$ cat src/rtl/io_input_capture_if.sv
`default_nettype none
// ============================================================================
//  Module   : io_input_capture_if
//  Brief    : CPU-facing request/data bundle of the IN-operation capture block.
//  Revision : 1.0  initial release
// ============================================================================

interface io_input_capture_if;
    logic        read_req;
    logic [31:0] data_out;
    logic        data_valid;
    logic        stall;
    logic        waiting;
    logic        timed_out;

    // master = processor side, slave = capture block
    modport master (
        output read_req,
        input  data_out,
        input  data_valid,
        input  stall,
        input  waiting,
        input  timed_out
    );

    modport slave (
        input  read_req,
        output data_out,
        output data_valid,
        output stall,
        output waiting,
        output timed_out
    );
endinterface

`default_nettype wire

$ cat src/rtl/io_input_capture.sv
`default_nettype none
// ============================================================================
//  Module   : io_input_capture
//  Brief    : Debounced switch/key capture that stalls the CPU during an IN
//             operation and delivers one sign-extended 32-bit word.
//             Optional macro IO_INPUT_TIMEOUT_EN adds an auto-complete timeout.
//  Revision : 1.0  initial release
// ============================================================================

module io_input_capture #(
    parameter int DEBOUNCE_CYCLES = 50000,
    parameter int TIMEOUT_CYCLES  = 50000000
) (
    input  logic               clock,
    input  logic               reset,
    input  logic               key_n,
    input  logic [17:0]        switches,
    io_input_capture_if.slave  cpu
);

    generate
        if (DEBOUNCE_CYCLES < 1 || TIMEOUT_CYCLES < 2) begin : g_param_check
            $error("io_input_capture: DEBOUNCE_CYCLES must be >= 1 and TIMEOUT_CYCLES >= 2");
        end
    endgenerate

    localparam int                c_DB_W    = (DEBOUNCE_CYCLES > 1) ? $clog2(DEBOUNCE_CYCLES) : 1;
    localparam logic [c_DB_W-1:0] c_DB_LAST = c_DB_W'(DEBOUNCE_CYCLES - 1);
    localparam logic [c_DB_W-1:0] c_DB_ONE  = c_DB_W'(1);

    typedef enum logic [1:0] {
        S_IDLE         = 2'd0,
        S_WAIT_PRESS   = 2'd1,
        S_WAIT_RELEASE = 2'd2,
        S_DONE         = 2'd3
    } state_t;

    // ------------------------------------------------------------------
    // Key conditioning: 2-FF synchronizer followed by a stability counter
    // ------------------------------------------------------------------
    logic              r_key_meta;
    logic              r_key_sync;
    logic              r_key_db;
    logic [c_DB_W-1:0] r_db_cnt;
    logic              w_db_flip;
    logic              w_press;
    logic              w_release;

    // The flip event itself is the strobe, so the FSM reacts on the same
    // edge the debounced level changes.
    assign w_db_flip = (r_key_sync != r_key_db) && (r_db_cnt == c_DB_LAST);
    assign w_press   = w_db_flip &  r_key_db;
    assign w_release = w_db_flip & ~r_key_db;

    always_ff @(posedge clock) begin
        if (!reset) begin
            r_key_meta <= 1'b1;
            r_key_sync <= 1'b1;
            r_key_db   <= 1'b1;
            r_db_cnt   <= '0;
        end else begin
            r_key_meta <= key_n;
            r_key_sync <= r_key_meta;
            if (r_key_sync == r_key_db) begin
                r_db_cnt <= '0;
            end else if (w_db_flip) begin
                r_key_db <= r_key_sync;
                r_db_cnt <= '0;
            end else begin
                r_db_cnt <= r_db_cnt + c_DB_ONE;
            end
        end
    end

    // ------------------------------------------------------------------
    // FSM
    // ------------------------------------------------------------------
    state_t r_state;
    state_t w_state_next;
    logic   w_capture;
    logic   w_to_done;
    logic   w_timeout_hit;

`ifdef IO_INPUT_TIMEOUT_EN
    localparam int                c_TO_W    = (TIMEOUT_CYCLES > 1) ? $clog2(TIMEOUT_CYCLES) : 1;
    localparam logic [c_TO_W-1:0] c_TO_LAST = c_TO_W'(TIMEOUT_CYCLES - 1);
    localparam logic [c_TO_W-1:0] c_TO_ONE  = c_TO_W'(1);

    logic [c_TO_W-1:0] r_to_cnt;

    // Held at zero outside WAIT_PRESS so every entry starts a fresh window.
    always_ff @(posedge clock) begin
        if (!reset) begin
            r_to_cnt <= '0;
        end else if (r_state != S_WAIT_PRESS) begin
            r_to_cnt <= '0;
        end else if (r_to_cnt != c_TO_LAST) begin
            r_to_cnt <= r_to_cnt + c_TO_ONE;
        end
    end

    assign w_timeout_hit = (r_state == S_WAIT_PRESS) && (r_to_cnt == c_TO_LAST);
`else
    assign w_timeout_hit = 1'b0;
`endif

    always_ff @(posedge clock) begin
        if (!reset) begin
            r_state <= S_IDLE;
        end else begin
            r_state <= w_state_next;
        end
    end

    // Abort on a dropped request outranks press/release; press outranks timeout.
    always_comb begin
        w_state_next = r_state;
        w_capture    = 1'b0;
        w_to_done    = 1'b0;
        case (r_state)
            S_IDLE: begin
                if (cpu.read_req) begin
                    w_state_next = S_WAIT_PRESS;
                end
            end
            S_WAIT_PRESS: begin
                if (!cpu.read_req) begin
                    w_state_next = S_IDLE;
                end else if (w_press) begin
                    w_capture    = 1'b1;
                    w_state_next = S_WAIT_RELEASE;
                end else if (w_timeout_hit) begin
                    w_capture    = 1'b1;
                    w_to_done    = 1'b1;
                    w_state_next = S_DONE;
                end
            end
            S_WAIT_RELEASE: begin
                if (!cpu.read_req) begin
                    w_state_next = S_IDLE;
                end else if (w_release) begin
                    w_state_next = S_DONE;
                end
            end
            S_DONE: begin
                w_state_next = S_IDLE;
            end
            default: begin
                w_state_next = S_IDLE;
            end
        endcase
    end

    // ------------------------------------------------------------------
    // Captured word and completion cause
    // ------------------------------------------------------------------
    logic [31:0] r_data;
    logic        r_timed_out;

    always_ff @(posedge clock) begin
        if (!reset) begin
            r_data      <= 32'd0;
            r_timed_out <= 1'b0;
        end else begin
            if (w_capture) begin
                r_data <= {{14{switches[17]}}, switches};
            end
            if (w_state_next == S_DONE) begin
                r_timed_out <= w_to_done;
            end
        end
    end

    // ------------------------------------------------------------------
    // Outputs
    // ------------------------------------------------------------------
    assign cpu.data_out   = r_data;
    assign cpu.data_valid = (r_state == S_DONE);
    // Gated by reset so a pending request does not freeze the CPU while held in reset.
    assign cpu.stall      = reset & cpu.read_req & (r_state != S_DONE);
    assign cpu.waiting    = (r_state == S_WAIT_PRESS) || (r_state == S_WAIT_RELEASE);
    assign cpu.timed_out  = r_timed_out;

endmodule

`default_nettype wire
$ cat src/flat_wrapper.sv
// flat-port wrapper written by rule: the top's interface ports become plain ports
module io_input_capture_flat 
#(
    parameter int DEBOUNCE_CYCLES = 50000,
    parameter int TIMEOUT_CYCLES  = 50000000
)
  (clock, reset, key_n, switches, cpu_read_req, cpu_data_out, cpu_data_valid, cpu_stall, cpu_waiting, cpu_timed_out);
  io_input_capture_if cpu_i ();
  input  logic clock;
  input  logic reset;
  input  logic key_n;
  input  logic [17:0] switches;
  input wire logic [$bits(cpu_i.read_req)-1:0] cpu_read_req;
  output wire logic [$bits(cpu_i.data_out)-1:0] cpu_data_out;
  output wire logic [$bits(cpu_i.data_valid)-1:0] cpu_data_valid;
  output wire logic [$bits(cpu_i.stall)-1:0] cpu_stall;
  output wire logic [$bits(cpu_i.waiting)-1:0] cpu_waiting;
  output wire logic [$bits(cpu_i.timed_out)-1:0] cpu_timed_out;
  assign cpu_i.read_req = cpu_read_req;
  assign cpu_data_out = cpu_i.data_out;
  assign cpu_data_valid = cpu_i.data_valid;
  assign cpu_stall = cpu_i.stall;
  assign cpu_waiting = cpu_i.waiting;
  assign cpu_timed_out = cpu_i.timed_out;
  io_input_capture #(.DEBOUNCE_CYCLES(DEBOUNCE_CYCLES), .TIMEOUT_CYCLES(TIMEOUT_CYCLES)) u_core (.clock(clock), .reset(reset), .key_n(key_n), .switches(switches), .cpu(cpu_i));
endmodule
$ cat config.mk
export PLATFORM = asap7
export DESIGN_NAME = io_input_capture_flat
export DESIGN_NICKNAME = d
export VERILOG_FILES = /design/src/rtl/io_input_capture_if.sv /design/src/rtl/io_input_capture.sv /design/src/flat_wrapper.sv
export SDC_FILE = /design/constraint.sdc
export NUM_CORES = 1
export LEC_CHECK = 0
export BUFFER_PORTS_ARGS = -buffer_cell BUFx2_ASAP7_75t_R
export CORE_ASPECT_RATIO = 0.9
export CORE_MARGIN = 0.75
export CORE_UTILIZATION = 51
export CORNER = BC
export DETAILED_ROUTE_END_ITERATION = 7
export PLACE_DENSITY_LB_ADDON = 0.05
export SETUP_SLACK_MARGIN = 20.0
export SLEW_MARGIN = 20
export SYNTH_ARGS = -nofsm -noshare
export SYNTH_HDL_FRONTEND = slang
export SYNTH_SLANG_ARGS = --single-unit
$ cat constraint.sdc
# times in ps, capacitances in fF
create_clock -name clock -period 640 [get_ports clock]
set_input_delay 128 -clock clock [delete_from_list [all_inputs] [get_ports clock]]
set_output_delay 128 -clock clock [all_outputs]
set_load 2 [all_outputs]
# After elaboration in Yosys (flattened, before gate mapping)
# Cells that the tools add are included.
# Widths: inputs -> output; s select.
dict set report word_totals {
  ff_bits 39
  inputBits 22
}
dict set report op_classes {
  n_addsub 1
  n_eq_ne 10
  mux 9
  n_bitwise 7
  reduce_logical 6
}
# cell count
set op_table {}
lappend op_table {{$add 16x1->16 const B} 1}
lappend op_table {{$eq 16x16->1 const B} 1}
lappend op_table {{$mux 2} 5}
lappend op_table {{$pmux 2 s4} 1}
lappend op_table {{$ne 3x2->1 const B} 2}
lappend op_table {{$and 1x1->1} 4}
lappend op_table {{$eq 2x2->1 const B} 2}
lappend op_table {{$ne 2x2->1 const B} 2}
lappend op_table {{$mux 1} 3}
lappend op_table {{$not 1->1} 3}
lappend op_table {{$reduce_and 3->1} 1}
lappend op_table {{$reduce_or 3->1} 1}
lappend op_table {{$eq 2x1->1 const B} 1}
lappend op_table {{$logic_not 2->1} 1}
lappend op_table {{$reduce_and 2->1} 1}
lappend op_table {{$eq 1x1->1} 1}
lappend op_table {{$logic_and 1x1->1} 1}
lappend op_table {{$logic_or 1x1->1} 1}
lappend op_table {{$ne 1x1->1} 1}

# Depth between registers and ports, before layout
# Gate-level depths: netlist (run 1).
dict set report depth {
  ltp_word 6
  ltp_mapped 8
  ltp_nobuf 4
}

# Worst setup path after synthesis (run 1)
# No wires, ideal clock.
dict set report synth_path {
  path_kind {input port to output port}
  startpoint {input port cpu_read_req}
  endpoint {output port cpu_stall}
  arrival_ps 162.8
  required_time_ps 512.0
  path_slack_ps 349.2
  stages 2
  path_cell_list {AND2x2 -> OA21x2}
}
dict set report synth_via {
  elab_chain_len 2
}
# element line
set synth_rtl {}
lappend synth_rtl {{start: declaration} flat_wrapper.sv:13} ;# input wire logic [$bits(cpu_i.read_req)-1:0] cpu_read_req;
lappend synth_rtl {{$and 1x1->1 (2 in series)} io_input_capture.sv:180} ;# assign cpu.stall = reset & cpu.read_req & (r_state != S_DONE);
lappend synth_rtl {{end: declaration} flat_wrapper.sv:16} ;# output wire logic [$bits(cpu_i.stall)-1:0] cpu_stall;
# No other way between the ends.

# Worst setup path after layout (run 1)
dict set report layout_path {
  startpoint {input port reset}
  endpoint {output port cpu_stall}
}
dict set report layout_via {
  elab_chain_len 2
}
# element line
set layout_rtl {}
lappend layout_rtl {{start: declaration} flat_wrapper.sv:10} ;# input logic reset;
lappend layout_rtl {{$and 1x1->1 (2 in series)} io_input_capture.sv:180}
# No other way between the ends.

==> results.json, run 1 <==
{
  "status": "finished, final reports clean",
  "end_kind": "output pin",
  "seq_area_um2": 11.4,
  "hold_violations": 0,
  "via_per_inst": 6.40,
  "final_layout_size_suffix_gt1_share_pct": 47.4,
  "grtUsageTotal_pct": 7.80,
  "io-pin-count": 58,
  "min_period_ps": 367,
  "grt_overflow": 0,
  "synth_comb_area_leader": "simple AND/OR/NAND/NOR gates",
  "r2r-start": "u_core.r_db_cnt[0]$_SDFF_PP0_",
  "m2_length_um": 221,
  "worstPathMaxFanout": 42,
  "totalWireLength_um": 536,
  "leakage_nw": 22.8,
  "start_kind": "input port",
  "path_buf_inv": 2,
  "die_area_um2": 86.9,
  "numPortBuffers": 56,
  "placedInstanceArea_um2": 33.9,
  "cts_made_buffers": 5,
  "final.period_utilization_pct": 57.4,
  "cp.depth": 4,
  "cts_buffer_depth": 2,
  "cts_hold_buf": 0,
  "setup_viol_count_final": 0,
  "htreeDepth": 2,
  "synthesis.instances": 259,
  "syn_avg_cell_area_um2": 0.120,
  "coreArea_um2": 59.8,
  "cp.arrival_ps": 239,
  "cts_resized": 0,
  "r2r_setup_slack_ps": 392,
  "cp.required_ps": 512,
  "slew_headroom_pct": 65.5,
  "setup-tns-final_ps": 0,
  "ant_nets": 0,
  "wl_m4_um": 42,
  "stdcell_count": 343,
  "tritoncts": "built",
  "avgRoutedWirePerCell_um": 1.56,
  "yosysWarnings": 1,
  "maxCapViolations": 0,
  "syn-num-nets": 281,
  "cts.sinks": 39,
  "synth_fa_ha_area_share_pct": 0,
  "final_cell_mix": "BUFx2 (62), AND2x2 (43), DFFHQNx1 (39)",
  "nets": 310,
  "slew_violations": 0,
  "ys_ff_latch": 39,
  "power.density_mw_per_mm2": 4470,
  "crit_type": "input port to output pin",
  "synth_cell_types": 31,
  "grt_pass1_wl_um": 894,
  "vias": 2195,
  "synth-simple-area-share_pct": 34.9,
  "cp_common_cell": "BUFx2",
  "path_delay_family": "buffers and inverters",
  "m3WireLength_um": 248,
  "final_common_cell": "BUFx2",
  "tightest_slew_ps": 111,
  "preCtsSetupSlack_ps": 270,
  "multiInputGateArea_um2": 15.5,
  "synth_compound_area_share_pct": 11.6,
  "cp-startpoint": "reset",
  "die_width_um": 9.74,
  "routabilityCongestion": 0.518,
  "ff2ff_path_depth": 4,
  "hp-class": "register to register",
  "diodes": 0,
  "synth-xor-area-share_pct": 3.09,
  "die_h_um": 8.92,
  "synth_seq_area_share_pct": 36.5,
  "post-cts-setup-buffers": 0,
  "grt_pass1_vias": 2086,
  "path_clk_slew_ps": 27,
  "drc": 0,
  "worstHoldStart": "u_core.r_key_meta$_SDFF_PN1_",
  "synth_area_um2": 31.2,
  "vdd_drop_max_mv": 1.15,
  "rows": 27,
  "crit_chain": "BUFx2 > AND2x2 > OA21x2 > BUFx2",
  "syn_to_final_growth_pct": 11.0,
  "start_util_pct": 52.1,
  "firstDrtPassIters": 3,
  "rsz0062_at_grt": "false",
  "grt_max_degree": 43,
  "routed.top_layer": "M5",
  "dp_hpwl_um": 366,
  "hold_depth": 1,
  "worstSkewPairLatency_ps": 39,
  "root_buffer": "BUFx2",
  "max_stage_delay_ps": 44,
  "utilization_pct": 57.8,
  "fmax_ghz": 2.72,
  "n_fill_cell": 353,
  "skew_ps": 3.72,
  "design_area_um2": 34.6,
  "crit_path_top_delay_cell": "BUFx2",
  "first_iter_violations": 71,
  "setup_slack_ps": 273,
  "place_inst": 335
}
sequential cells by signal, indices dropped and copies added, names as in the netlist:
register             count
u_core.r_state           2
u_core.r_key_meta        1
u_core.r_key_db          1
u_core.cpu.data_out     18
u_core.r_db_cnt         16
u_core.r_key_sync        1
path summary, 6_finish.rpt:
path                                           to
max                                     cpu_stall
min                  u_core.r_key_sync$_SDFF_PN1_
max reg2reg  u_core.cpu.data_out[13]$_SDFFE_PN0P_
min reg2reg          u_core.r_key_sync$_SDFF_PN1_
synthesized netlist by cell type:
library cell | instances | area, um2
BUFx2 | 29 | 2.11
AND2x2 | 43 | 3.76
BUFx6f | 3 | 0.437
OR4x1 | 9 | 0.919
AO21x2 | 10 | 1.02
BUFx3 | 1 | 0.0875
OA211x2 | 4 | 0.467
DFFHQNx1 | 39 | 11.4
OA21x2 | 3 | 0.306
NOR2x1 | 2 | 0.175
INVx1 | 32 | 1.40
BUFx12f | 1 | 0.262
AND4x1 | 3 | 0.306
XOR2x2 | 3 | 0.481
XNOR2x2 | 3 | 0.481
OR3x1 | 6 | 0.525
OR2x2 | 2 | 0.175
OR5x2 | 1 | 0.131
AO32x1 | 1 | 0.117
OR3x4 | 1 | 0.131
OA31x2 | 1 | 0.219
NAND2x1 | 9 | 0.787
OR2x4 | 1 | 0.117
AND5x1 | 20 | 2.33
OR5x1 | 1 | 0.117
OR4x2 | 1 | 0.117
OAI21x1 | 6 | 0.700
TIELOx1 | 1 | 0.0437
NOR3x1 | 1 | 0.160
AND3x1 | 13 | 1.14
AO21x1 | 9 | 0.787
per-stage QoR:
stage	hold slack [ps]	total power, mW
final	29.6	0.155
after global routing	30.1	0.159
after CTS	28.5	0.155
after detailed placement	30.8	0.108
after global placement	30.8	0.108
after floorplan	30.4	0.105
kinds of logic (layout without fill, tap and decap cells):
logic type | count (synthesis) | count (layout)
flops | 39 | 39
buf+inv | 66 | 96
compound gates | 34 | 34
xor+xnor | 6 | 6
simple gates | 113 | 113
other cells | 1 | 1
cell type report:
| cell class | instances | area share (%) |
|---|---|---|
| flip-flops and latches | 39 | 32.9 |
| inverters | 32 | 4.04 |
| well taps | 54 | 4.55 |
| tie cells | 1 | 0.126 |
| clock buffers | 8 | 1.94 |
| multi-input cells | 153 | 44.7 |
| repair buffers | 56 | 11.8 |
per-layer routing:
layer  up-vias  GRT usage [%]
M6           0              0
M2        1129           17.0
M3         107           15.5
M1         920              -
M5           0           2.77
M7           -              0
M4          39           2.61
power breakdown:
group	switching (mW)	internal, mW
Combinational	0.00522	0.00678
Sequential	0.000876	0.0916
Clock	0.0302	0.0200
Note: power is estimated with default switching activity, not from simulation.
==> run 2, diff against run 1 <==
Clock period 640 ps to 360 ps, I/O delays scaled along.
==> results.json, run 2 (same netlist as run 1, synthesis figures left out) <==
{
  "final_common_cell": "BUFx2",
  "first_iter_violations": 49,
  "cp_common_cell": "BUFx2",
  "tritoncts": "built",
  "vias": 2173,
  "place_inst": 335,
  "hp-class": "register to register",
  "wl_m4_um": 35,
  "cts.sinks": 39,
  "cts_made_buffers": 5,
  "worstPathMaxFanout": 42,
  "die_h_um": 8.92,
  "r2r-start": "u_core.r_db_cnt[0]$_SDFF_PP0_",
  "cts_resized": 0,
  "n_fill_cell": 347,
  "hold_depth": 1,
  "multiInputGateArea_um2": 15.5,
  "path_delay_family": "buffers and inverters",
  "worstHoldStart": "u_core.r_key_meta$_SDFF_PN1_",
  "cp.required_ps": 288,
  "path_buf_inv": 2,
  "final.period_utilization_pct": 71.1,
  "routabilityCongestion": 0.533,
  "final_cell_mix": "BUFx2 (62), AND2x2 (43), DFFHQNx1 (39)",
  "numPortBuffers": 56,
  "stdcell_count": 343,
  "status": "finished, final reports clean",
  "slew_violations": 0,
  "die_width_um": 9.74,
  "crit_chain": "BUFx2 > AND2x2 > OA21x2 > BUFx2",
  "routed.top_layer": "M5",
  "ant_nets": 0,
  "grt_pass1_vias": 2128,
  "start_util_pct": 52.1,
  "cp.depth": 4,
  "vdd_drop_max_mv": 2.04,
  "m3WireLength_um": 249,
  "crit_type": "input port to output pin",
  "post-cts-setup-buffers": 0,
  "grtUsageTotal_pct": 7.70,
  "setup_viol_count_final": 0,
  "min_period_ps": 256,
  "coreArea_um2": 59.8,
  "path_clk_slew_ps": 26,
  "diodes": 0,
  "power.density_mw_per_mm2": 7940,
  "crit_path_top_delay_cell": "BUFx2",
  "drc": 0,
  "cts_buffer_depth": 2,
  "grt_pass1_wl_um": 883,
  "leakage_nw": 22.8,
  "skew_ps": 3.11,
  "end_kind": "output pin",
  "htreeDepth": 2,
  "nets": 310,
  "hold_violations": 0,
  "max_stage_delay_ps": 47,
  "avgRoutedWirePerCell_um": 1.54,
  "cp-startpoint": "reset",
  "totalWireLength_um": 529,
  "fmax_ghz": 3.90,
  "die_area_um2": 86.9,
  "firstDrtPassIters": 3,
  "rsz0062_at_grt": "false",
  "root_buffer": "BUFx2",
  "worstSkewPairLatency_ps": 39,
  "setup-tns-final_ps": 0,
  "io-pin-count": 58,
  "maxCapViolations": 0,
  "ff2ff_path_depth": 4,
  "via_per_inst": 6.34,
  "cp.arrival_ps": 184,
  "largest_reg_flops": 18,
  "grt_overflow": 0,
  "final_layout_size_suffix_gt1_share_pct": 47.4,
  "syn_to_final_growth_pct": 11.0,
  "rows": 27,
  "m2_length_um": 222,
  "tightest_slew_ps": 109,
  "cts_hold_buf": 0,
  "seq_area_um2": 11.4,
  "dp_hpwl_um": 365,
  "slew_headroom_pct": 66.1,
  "grt_max_degree": 43,
  "start_kind": "input port"
}
-- run 2: cell counts in the layout (fill, tap and decap cells not counted) --
No cell type changed its count.
-- run 2: cell type report --
type,instances,area share [%]
inverters,32,4.04
multi-input cells,153,44.7
tie cells,1,0.126
flip-flops and latches,39,32.9
clock buffers,8,1.94
repair buffers,56,11.8
well taps,54,4.55
-- run 2: worst reg2reg max path: stages (launching register included) --
cell	delay (ps)
DFFHQNx1	56
OR4x1	53
OR4x1	41
OR4x1	61
AO21x2	37
-- run 2: worst paths after layout --
path	endpoint	slack (ps)
worst max-delay path	cpu_stall	104
worst min-delay path	u_core.r_key_sync$_SDFF_PN1_	32
worst max register to register	u_core.cpu.data_out[9]$_SDFFE_PN0P_	112
worst min register to register	u_core.r_key_sync$_SDFF_PN1_	32
-- run 2: layer usage --
metal / track usage, % / up-vias
M1: - / 920
M2: 16.3 / 1129
M3: 15.8 / 87
M4: 2.71 / 37
M5: 2.52 / 0
M6: 0 / 0
M7: 0 / -
-- run 2: power by group --
| part | total, mW | switching (mW) | internal (mW) |
|---|---|---|---|
| logic | 0.0214 | 0.00932 | 0.0120 |
| clock network | 0.0890 | 0.0534 | 0.0356 |
| registers | 0.164 | 0.00155 | 0.163 |
| total | 0.275 | 0.0642 | 0.211 |
-- run 2: metrics by stage --
| step | setup slack, ps | hold WS (ps) | utilization (%) | instance area (um2) | power [mW] |
|---|---|---|---|---|---|
| floorplan | 150 | 30.4 | - | 31.2 | 0.187 |
| global placement | 102 | 31.8 | 56.7 | 33.9 | 0.192 |
| detailed placement | 103 | 30.9 | 56.7 | 33.9 | 0.192 |
| CTS | 103 | 31.6 | 57.8 | 34.6 | 0.275 |
| global route | 97.7 | 32.6 | 57.8 | 34.6 | 0.281 |
| finish | 104 | 31.6 | 57.8 | 34.6 | 0.275 |
